$ cat src/rtl/reg_bank_arbiter.sv
// Round-robin arbiter that sequences single read/write accesses into a shared register bank.
// Optional macro REG_ARB_LOCK_EN adds lock_i, letting a winner chain back-to-back accesses.
module reg_bank_arbiter #(
    parameter int N_REQ  = 4,
    parameter int DATA_W = 8,
    parameter int N_REG  = 4,
    localparam int AW    = $clog2(N_REG)
) (
    input  logic                    clk,
    input  logic                    reset,
    input  logic [N_REQ-1:0]        req_i,
    input  logic [N_REQ-1:0]        we_i,
    input  logic [N_REQ*AW-1:0]     addr_i,
    input  logic [N_REQ*DATA_W-1:0] wdata_i,
    output logic [N_REQ-1:0]        gnt_o,
    output logic [N_REQ-1:0]        ack_o,
    output logic [DATA_W-1:0]       rdata_o,
    output logic [N_REG*DATA_W-1:0] q_o
`ifdef REG_ARB_LOCK_EN
    ,
    input  logic [N_REQ-1:0]        lock_i
`endif
);

    localparam int IW = (N_REQ > 1) ? $clog2(N_REQ) : 1;
    localparam logic [IW-1:0]    LAST_RST = IW'(N_REQ - 1);
    localparam logic [N_REQ-1:0] GNT_ONE  = N_REQ'(1);

    typedef enum logic [1:0] {
        IDLE,
        ACCESS,
        ACK
    } state_t;

    state_t            state_q, state_d;
    logic [N_REQ-1:0]  gnt_q, gnt_d;
    logic [IW-1:0]     winIdx_q, winIdx_d;
    logic [IW-1:0]     last_q, last_d;
    logic              weLat_q, weLat_d;
    logic [AW-1:0]     addrLat_q, addrLat_d;
    logic [DATA_W-1:0] wdataLat_q, wdataLat_d;
    logic [DATA_W-1:0] rdata_q, rdata_d;
    logic [DATA_W-1:0] bank_q [N_REG];
    logic [DATA_W-1:0] bank_d [N_REG];

    logic [IW-1:0]     rrPick;
    logic [IW-1:0]     loadSel;
    logic              loadEn;
    logic              holdLock;

    // First requester found searching upward from the one after the last winner, with wrap.
    function automatic logic [IW-1:0] nextWinner(input logic [N_REQ-1:0] r,
                                                 input logic [IW-1:0]    last);
        logic [IW-1:0] pick;
        logic [IW-1:0] idxB;
        logic          found;
        int            idx;
        pick  = last;
        found = 1'b0;
        for (int k = 1; k <= N_REQ; k++) begin
            idx  = (int'(last) + k) % N_REQ;
            idxB = IW'(idx);
            if (!found && r[idxB]) begin
                pick  = idxB;
                found = 1'b1;
            end
        end
        return pick;
    endfunction

    assign rrPick = nextWinner(req_i, last_q);

`ifdef REG_ARB_LOCK_EN
    assign holdLock = lock_i[winIdx_q] & req_i[winIdx_q];
`else
    assign holdLock = 1'b0;
`endif

    // Next-state, bank update and input capture; captured inputs only change on a grant.
    always_comb begin
        state_d    = state_q;
        gnt_d      = gnt_q;
        winIdx_d   = winIdx_q;
        last_d     = last_q;
        weLat_d    = weLat_q;
        addrLat_d  = addrLat_q;
        wdataLat_d = wdataLat_q;
        rdata_d    = rdata_q;
        bank_d     = bank_q;
        loadEn     = 1'b0;
        loadSel    = rrPick;

        case (state_q)
            IDLE: begin
                if (|req_i) begin
                    loadEn  = 1'b1;
                    loadSel = rrPick;
                    gnt_d   = GNT_ONE << rrPick;
                    state_d = ACCESS;
                end
            end
            ACCESS: begin
                if (weLat_q) begin
                    bank_d[addrLat_q] = wdataLat_q;
                end else begin
                    rdata_d = bank_q[addrLat_q];
                end
                state_d = ACK;
            end
            ACK: begin
                if (holdLock) begin
                    loadEn  = 1'b1;
                    loadSel = winIdx_q;
                    state_d = ACCESS;
                end else begin
                    gnt_d   = '0;
                    last_d  = winIdx_q;
                    state_d = IDLE;
                end
            end
            default: begin
                gnt_d   = '0;
                state_d = IDLE;
            end
        endcase

        if (loadEn) begin
            winIdx_d   = loadSel;
            weLat_d    = we_i[loadSel];
            addrLat_d  = addr_i[int'(loadSel)*AW +: AW];
            wdataLat_d = wdata_i[int'(loadSel)*DATA_W +: DATA_W];
        end
    end

    // Reset discards any transaction in flight along with the bank contents.
    always_ff @(posedge clk) begin
        if (reset) begin
            state_q    <= IDLE;
            gnt_q      <= '0;
            winIdx_q   <= '0;
            last_q     <= LAST_RST;
            weLat_q    <= 1'b0;
            addrLat_q  <= '0;
            wdataLat_q <= '0;
            rdata_q    <= '0;
            for (int r = 0; r < N_REG; r++) begin
                bank_q[r] <= '0;
            end
        end else begin
            state_q    <= state_d;
            gnt_q      <= gnt_d;
            winIdx_q   <= winIdx_d;
            last_q     <= last_d;
            weLat_q    <= weLat_d;
            addrLat_q  <= addrLat_d;
            wdataLat_q <= wdataLat_d;
            rdata_q    <= rdata_d;
            bank_q     <= bank_d;
        end
    end

    assign gnt_o   = gnt_q;
    assign ack_o   = (state_q == ACK) ? gnt_q : '0;
    assign rdata_o = rdata_q;

    for (genvar r = 0; r < N_REG; r++) begin : gen_q
        assign q_o[r*DATA_W +: DATA_W] = bank_q[r];
    end

endmodule
$ cat config.mk
export PLATFORM = ihp-sg13g2
export DESIGN_NAME = reg_bank_arbiter
export DESIGN_NICKNAME = d
export VERILOG_FILES = /design/src/rtl/reg_bank_arbiter.sv
export SDC_FILE = /design/constraint.sdc
export NUM_CORES = 1
export LEC_CHECK = 0
export ABC_AREA = 1
export BUFFER_PORTS_ARGS = -buffer_cell sg13g2_buf_2
export CORE_UTILIZATION = 55
export DETAILED_ROUTE_END_ITERATION = 6
export PLACE_DENSITY = 0.83
export SETUP_SLACK_MARGIN = 0.3
export SLEW_MARGIN = 5
export SYNTH_ARGS = -nofsm -noshare
export SYNTH_HDL_FRONTEND = slang
export SYNTH_SLANG_ARGS = --single-unit
$ cat constraint.sdc
create_clock -name clk -period 4.6 [get_ports clk]
set_clock_uncertainty 0.2 [all_clocks]
set_input_delay 0.92 -clock clk [delete_from_list [all_inputs] [get_ports clk]]
set_output_delay 0.92 -clock clk [all_outputs]
set_load 0.01 [all_outputs]
Word level (Yosys, flattened, before mapping). Index checks and enable logic that the tools add are counted.

Input port bits: 50. Register bits: 61. Output and inout port bits: 48.

$lt $le $gt $ge: 7. Bitwise operators: 3. Eq/ne operators: 3. Shift-type cells: 3. Reduce and logical (&&, ||, !) cells: 12. Multiplexer cells: 30. Add/subtract/negate cells: 4.

Operators with widths (number): 32-bit bitwise mux (1); 32-bit by 6-bit variable part select with 8-bit output (1); 8-bit two-way mux (3); 8-bit binary-select mux with 2-bit select (1); 8-bit demux with 2-bit select (1); 2-bit by 3-bit less-than comparator with 1-bit output, second input constant (5); 1-bit binary-select mux with 2-bit select (5); 1-bit two-way mux (10); 2-bit two-way mux (5); 4-bit two-way mux (2); 4-bit case mux with 2 select lines (1); 8-bit by 4-bit variable part select with 2-bit output (1); 2-bit AND reduction (3); 2-bit by 1-bit adder with 2-bit output, second input constant (2); 2-bit adder, second input constant (2); 1-bit logical AND (4); 2-bit case mux with 2 select lines (1); 4-bit OR reduction (1); 1-bit by 2-bit left shift with 4-bit output, first input constant (1); 3-bit greater-or-equal comparator, second input constant (1); 1-bit logical NOT (3); 3-bit by 1-bit less-than comparator with 1-bit output, second input constant (1); 2-bit NOT with 3-bit output (1); 2-bit by 1-bit equality test with 1-bit output, second input constant (1); other kinds (4) (5).

Depth between registers and ports, before layout. Gate-level depths: netlist of run 1.

Depth in word-level cells: 16. Gate-level depth with buffers: 14.

Worst setup path before layout of run 1. Ideal clock, no wire load.

Path kind: input port to flip-flop. Start point: in req_i[3]. End point: reg wdataLat_q[5]. Data required time: 4.280 ns. Slack: 2.412 ns. Stages: 13. Arrival: 1.868 ns. Cells stage by stage: inv_1 -> nand2_1 -> nand2_1 -> nor2_1 -> nor2_2 -> inv_2 -> a21oi_2 -> xnor2_1 -> buf_4 -> nand3_1 -> nand3_1 -> nor2b_1 -> nor2b_1.

Word-level cells in the longest chain between the ends: 13.

Ends and longest elaborated chain: from (decl) (RTL line 11) `input logic [N_REQ-1:0] req_i,`; 1-bit binary-select mux with 2-bit select (RTL line 63) `if (!found && r[idxB]) begin`; 1-bit two-way mux (implied by the code) (RTL line 63); 1-bit two-way mux (RTL line 63); 1-bit logical NOT (RTL line 63); 1-bit logical AND (RTL line 63); 1-bit two-way mux (RTL line 63); 1-bit logical NOT (RTL line 63); 1-bit logical AND (RTL line 63); 1-bit two-way mux (RTL line 63); 1-bit logical NOT (RTL line 63); 1-bit logical AND (RTL line 63); 2-bit two-way mux (RTL line 63); 32-bit by 6-bit variable part select with 8-bit output (RTL line 131) `wdataLat_d = wdata_i[int'(loadSel)*DATA_W +: DATA_W];`; to (signal assigned) (RTL line 156) `wdataLat_q <= wdataLat_d;`; to (decl) (RTL line 41) `logic [DATA_W-1:0] wdataLat_q, wdataLat_d;`.

Several ways; a longest one is shown, not always the timed one. The select of a mux whose other input is x is not followed. A chain may end at the register's enable or synchronous reset.

Final worst setup path of run 1.
Start point: in req_i[0]. End point: reg wdataLat_q[3].

The elaborated chain is that of the path after synthesis.

==> results.tsv, run 1 <==
metric	value	unit
DP Worst Slack	1970	ps
Antenna Cells	0	
Synth Instances	441	
Setup Crit Path Kind	in2reg	
Tcrit/Tclk final	0.506	
count leader, synth	inv_1	
number of I/O pins	98	
ys flop type	dfrbpq_1	
CTS tree	done	
initial antenna violation count	0	
final setup margin	2270	ps
Post-CTS Setup Repair Bufs	0	
min-delay worst type	reg2reg	
total iterations of the first detailed-routing run	4	
Peak Freq	430	MHz
total grt overflow	0	
post-CTS sizing	0	
Die X-Extent	141	µm
CP max stage delay	210	ps
filler instances	521	
Starting Density	0.574	
Routed WL per cell	21.1	µm
Clock Path Buffers	2	
RSZ-0062 raised after global routing	false	
syn avg cell area	14.0	µm²
Max Slew Vio Count	0	
first-pass GRT wire length	21400	µm
clock sinks	61	
chip height	141	µm
H-Tree Depth	4	
DR iter-0 viols	211	
Seq. cell area	2990	µm²
count of cell types in the netlist	26	
clk root buf	buf_4	
hpwl dp	10900	µm
Tmin final	2330	ps
Final nets	677	
drt drc	0	
# port buffers	97	
Total Wirelength	13300	µm
Core Area	10700	µm²
Setup crit start kind	input pin	
Site Rows	27	
PwrDens	182	nW/µm²
status	complete, but fails checks	
dominant cell type by area after synthesis	dfrbpq_1	
sequential fraction of the synthesis area	0.486	
area delta synth->final	28.7	%
top cells by count, synth	inv_1, a21oi_1, dfrbpq_1, nand3_1, o21ai_1	
maxcap violations	0	
Peak VDD IR	0.00286	V
max_slew headroom	0.876	
Post-Route Setup TNS	0	ps
CTS buffer count	17	
Clock Pin Slew Worst Setup and Hold Paths	30	ps
Leak	218	nW
worst slew pin tran	310	ps
TAP cells	0	
post-route ant nets	0	
Critical Path RT	4610	ps
Crit. End Element	flop	
max-fanout violation count	1	
crit-path cells	buf_2 -> nand2_1 -> inv_1 -> nor2_1 -> nor2_1 -> nor2_2 -> inv_2 -> a21oi_2 -> xnor2_1 -> buf_1 -> buf_1 -> nand3_1 -> nand3_1 -> nor2b_1 -> nor2b_2	
Post-CTS Hold Fix Bufs	0	
area occupied by multi-input gates	2620	µm²
Tot GR Track Use	0.0957	
Die Area	19800	µm²
share of cells above drive strength 1	0.205	
failing checks	fanout limit	
Pwr Total	1.44	mW
Setup violations, final	0	
largest net degree at the start of global routing	17	
synth warn	1	
number of global-route vias before repair	3434	
Crit-path slowest cell	xnor2_1	
Vias	3427	
Post-Syn Area	6150	µm²
ranking of synthesized cells by area	dfrbpq_1, a21oi_1, nand3_1	
flops & latches, synth	61	
CP Max Fanout	8	
via density per instance	5.46	
final hold violation count	0	
worst skew pair latency	330	ps
top-area cell type share of the netlist area	0.486	
CP arrival	2340	ps
routability cong.	0.595	
[worst paths after layout]
kind / startpoint / to / cells past startpoint / slack [ps]
max reg2reg: last_q[0]$_SDFFE_PP1P_ / wdataLat_q[3]$_SDFFE_PP0P_ / 15 / 2500
max: req_i[0] / wdataLat_q[3]$_SDFFE_PP0P_ / 15 / 2270
min: q_o[7]$_SDFFE_PP0P_ / q_o[7]$_SDFFE_PP0P_ / 2 / 100
min reg2reg: q_o[7]$_SDFFE_PP0P_ / q_o[7]$_SDFFE_PP0P_ / 2 / 100
[per-layer routing]
metal / GRT usage / vias to the layer above / wire, µm
Metal3: 0.156 / 97 / 6200
Metal4: 0.00117 / 0 / 469
Metal2: 0.234 / 1513 / 6610
Metal5: 0 / - / 0
Metal1: - / 1817 / -
[metrics by stage]
stage / hold slack (ps) / cells / utilization / cell area (µm²)
2_1_floorplan: 76.7 / 501 / - / 6590
3_3_place_gp: 86.7 / 608 / 0.700 / 7510
3_5_place_dp: 94.4 / 608 / 0.700 / 7510
4_1_cts: 105 / 628 / 0.738 / 7920
5_1_grt: 116 / 628 / 0.738 / 7920
6_report: 104 / 628 / 0.738 / 7920
[registers in the layout, summed over array words and instances (netlist names)]
signal and flops:
q_o 32, rdata_o 8, wdataLat_q 8, gnt_o 4, addrLat_q 2, last_q 2
state_q 2, winIdx_q 2, weLat_q 1
[kinds of logic after synthesis]
kind of cell | count (synthesis) | synth area share
AND/OR/NAND/NOR | 168 | 0.234
AO/OA/AOI/OAI | 121 | 0.182
XOR/XNOR | 4 | 0.00943
flip-flops | 61 | 0.486
other | 1 | 0.00118
buffers and inverters | 86 | 0.0879
[where the power goes]
part           switching (mW)  internal, mW
registers              0.0243         0.774
logic                   0.145        0.0898
clock network           0.143         0.263
[cell usage in the layout, fill, tap and decap left out]
master,netlist,layout
nor2b_1,20,20
xor2_1,1,1
and2_1,4,4
dfrbpq_1,61,61
nand2b_1,1,1
nor4_1,4,4
nand4_1,2,2
nor2b_2,8,8
nand2_2,2,2
buf_4,1,1
buf_1,13,30
nand2_1,31,31
a21oi_1,62,62
a21oi_2,1,1
nor2_2,2,2
xnor2_1,3,3
inv_1,64,67
buf_8,1,16
nor3_1,4,4
nor2_1,40,40
tiehi,1,61
o21ai_1,50,50
inv_2,2,2
a22oi_1,8,8
nand3_1,50,50
buf_2,5,97
[area by class of cell]
| class | count | area share |
|---|---|---|
| clock inverters | 3 | 0.00206 |
| multi-input cells | 293 | 0.331 |
| clock buffers | 17 | 0.0495 |
| flip-flops and latches | 61 | 0.377 |
| inverters | 66 | 0.0458 |
| tie cells | 61 | 0.0559 |
| repair buffers | 127 | 0.139 |
[worst max-delay path: cells and delay by family]
| family | cells | cell delay (ps) |
|---|---|---|
| and+or+nand+nor | 8 | 620 |
| xor gates and xnor gates | 1 | 210 |
| buffers and inverters | 5 | 510 |
| AOI/OAI and AO/OA | 1 | 80 |
Note: power is estimated with default switching activity, not from simulation.
==> run 2: changes to the inputs <==
- ABC_AREA: 1 -> 0
- CORE_UTILIZATION: 55 -> 54
- PLACE_DENSITY: 0.83 -> 0.82
- clock period: 4.6 -> 2.25 ns (I/O delays scaled with it)
==> run 2 against run 1 <==
  * Setup slack got worse by 1700 ps
  * Critical path type is now reg2out
  * The run still ends with fanout limit unresolved
  * Register-to-register slack worse by 1900 ps
  * Clock-buffer cell count stayed put
  * Critical endpoint is now ack_o[0]
==> results.tsv, run 2 <==
metric	value	unit
status	complete, but fails checks	
failing checks	fanout limit	
top-area cell type share of the netlist area	0.477	
share of cells above drive strength 1	0.217	
Die Area	20400	µm²
Setup crit start kind	flop	
clock sinks	61	
DR iter-0 viols	256	
H-Tree Depth	4	
Post-Syn Area	6260	µm²
post-CTS sizing	0	
post-route ant nets	0	
drt drc	0	
Tcrit/Tclk final	0.765	
# port buffers	97	
Clock Path Buffers	2	
dominant cell type by area after synthesis	dfrbpq_1	
fin cells	575	
first-pass GRT wire length	21300	µm
Peak Freq	581	MHz
Largest register FFs	32	
CP max stage delay	270	ps
Post-Place Cells	555	
worst slew pin tran	521	ps
PwrDens	339	nW/µm²
total iterations of the first detailed-routing run	4	
Routed WL per cell	23.7	µm
Critical Path RT	1600	ps
sequential fraction of the synthesis area	0.477	
CP Max Fanout	8	
Antenna Cells	0	
largest net degree at the start of global routing	17	
Clock Pin Slew Worst Setup and Hold Paths	30	ps
Post-CTS Setup Repair Bufs	0	
Buf/Inv on CP	1	
Core Area	11300	µm²
Total Wirelength	13600	µm
final hold violation count	0	
Final nets	624	
Synth Instances	395	
Metal4 wire len	502	µm
count leader, synth	nand2_1	
TAP cells	0	
initial antenna violation count	0	
max_slew headroom	0.792	
maxcap violations	0	
flops & latches, synth	61	
total grt overflow	0	
Die X-Extent	143	µm
Max Slew Vio Count	0	
via density per instance	5.77	
most frequent cells in the layout	buf_2, nand2_1, dfrbpq_1, tiehi, a21oi_1	
max-fanout violation count	1	
min-delay worst type	in2reg	
number of I/O pins	98	
CP arrival	1070	ps
Crit. End Element	primary output	
CP delay by family, top	simple AND/OR/NAND/NOR gates	
chip height	143	µm
CTS buffer count	17	
RSZ-0062 raised after global routing	false	
ys flop type	dfrbpq_1	
Leak	256	nW
worst skew pair latency	330	ps
Tmin final	1720	ps
synth warn	1	
Post-Route Setup TNS	0	ps
Site Rows	28	
hpwl dp	11000	µm
ranking of synthesized cells by area	dfrbpq_1, nand2_1, a21oi_1	
Starting Density	0.553	
Post-CTS Hold Fix Bufs	0	
routability cong.	0.583	
Setup Crit Path Kind	reg2out	
WL Metal2	6870	µm
Peak VDD IR	0.00555	V
count of cell types in the netlist	30	
syn avg cell area	15.9	µm²
area delta synth->final	26.8	%
commonest non-fill, non-tap cell in the layout	buf_2	
clk root buf	buf_4	
number of global-route vias before repair	3284	
Tot GR Track Use	0.0946	
DR WL Metal3	6230	µm
CTS tree	done	
crit-path cells	nor2b_2 -> and2_1 -> buf_2	
Vias	3317	
Setup violations, final	0	
Crit-path slowest cell	dfrbpq_1	
top cells by count, synth	nand2_1, dfrbpq_1, a21oi_1, inv_1, o21ai_1	
-- run 2: final cells by class --
cell class,count,area [µm²]
Inverter,25,138
Sequential cell,61,2990
Multi-Input combinational cell,281,2860
Clock buffer,17,392
Tie cell,61,443
Fill cell,542,3390
Timing Repair Buffer,127,1100
Clock inverter,3,16.3
-- run 2: through the flow --
step,hold slack [ps],worst slack (ps),instance area [µm²],power [mW],utilization
final,78.8,529,7940,2.69,0.701
after global routing,69.1,445,7940,2.79,0.701
after CTS,69.1,387,7940,2.71,0.701
after detailed placement,89.1,377,7530,1.87,0.664
after global placement,84.6,414,7530,1.86,0.664
after floorplan,83.7,751,6700,1.78,-
-- run 2: layer usage --
layer	vias to the layer above	track usage	share of wire
Metal5	-	0	0.0016
Metal4	3	0.00138	0.037
Metal3	81	0.154	0.46
Metal2	1493	0.232	0.50
Metal1	1740	-	-
-- run 2: logic make-up after synthesis --
kind of cell,count (synthesis),share of synthesized area
AND/OR/NAND/NOR,168,0.235
multiplexers,9,0.0519
other,1,0.00116
buffers and inverters,52,0.0652
AO/OA/AOI/OAI,104,0.170
flip-flops,61,0.477
-- run 2: path summary, 6_finish.rpt --
kind	cells after the start	start	endpoint	slack (ps)
min	2	reset	q_o[22]$_SDFFE_PP0P_	80
min reg2reg	2	rdata_o[0]$_SDFFE_PP0P_	rdata_o[0]$_SDFFE_PP0P_	90
max	3	state_q[1]$_SDFFE_PP0P_	ack_o[0]	530
max reg2reg	6	last_q[0]$_SDFFE_PP1P_	addrLat_q[0]$_SDFFE_PP0P_	570
-- run 2: power by group --
part           switching (mW)  internal [mW]
Sequential             0.0386           1.52
Clock                   0.296          0.538
Combinational           0.156          0.140
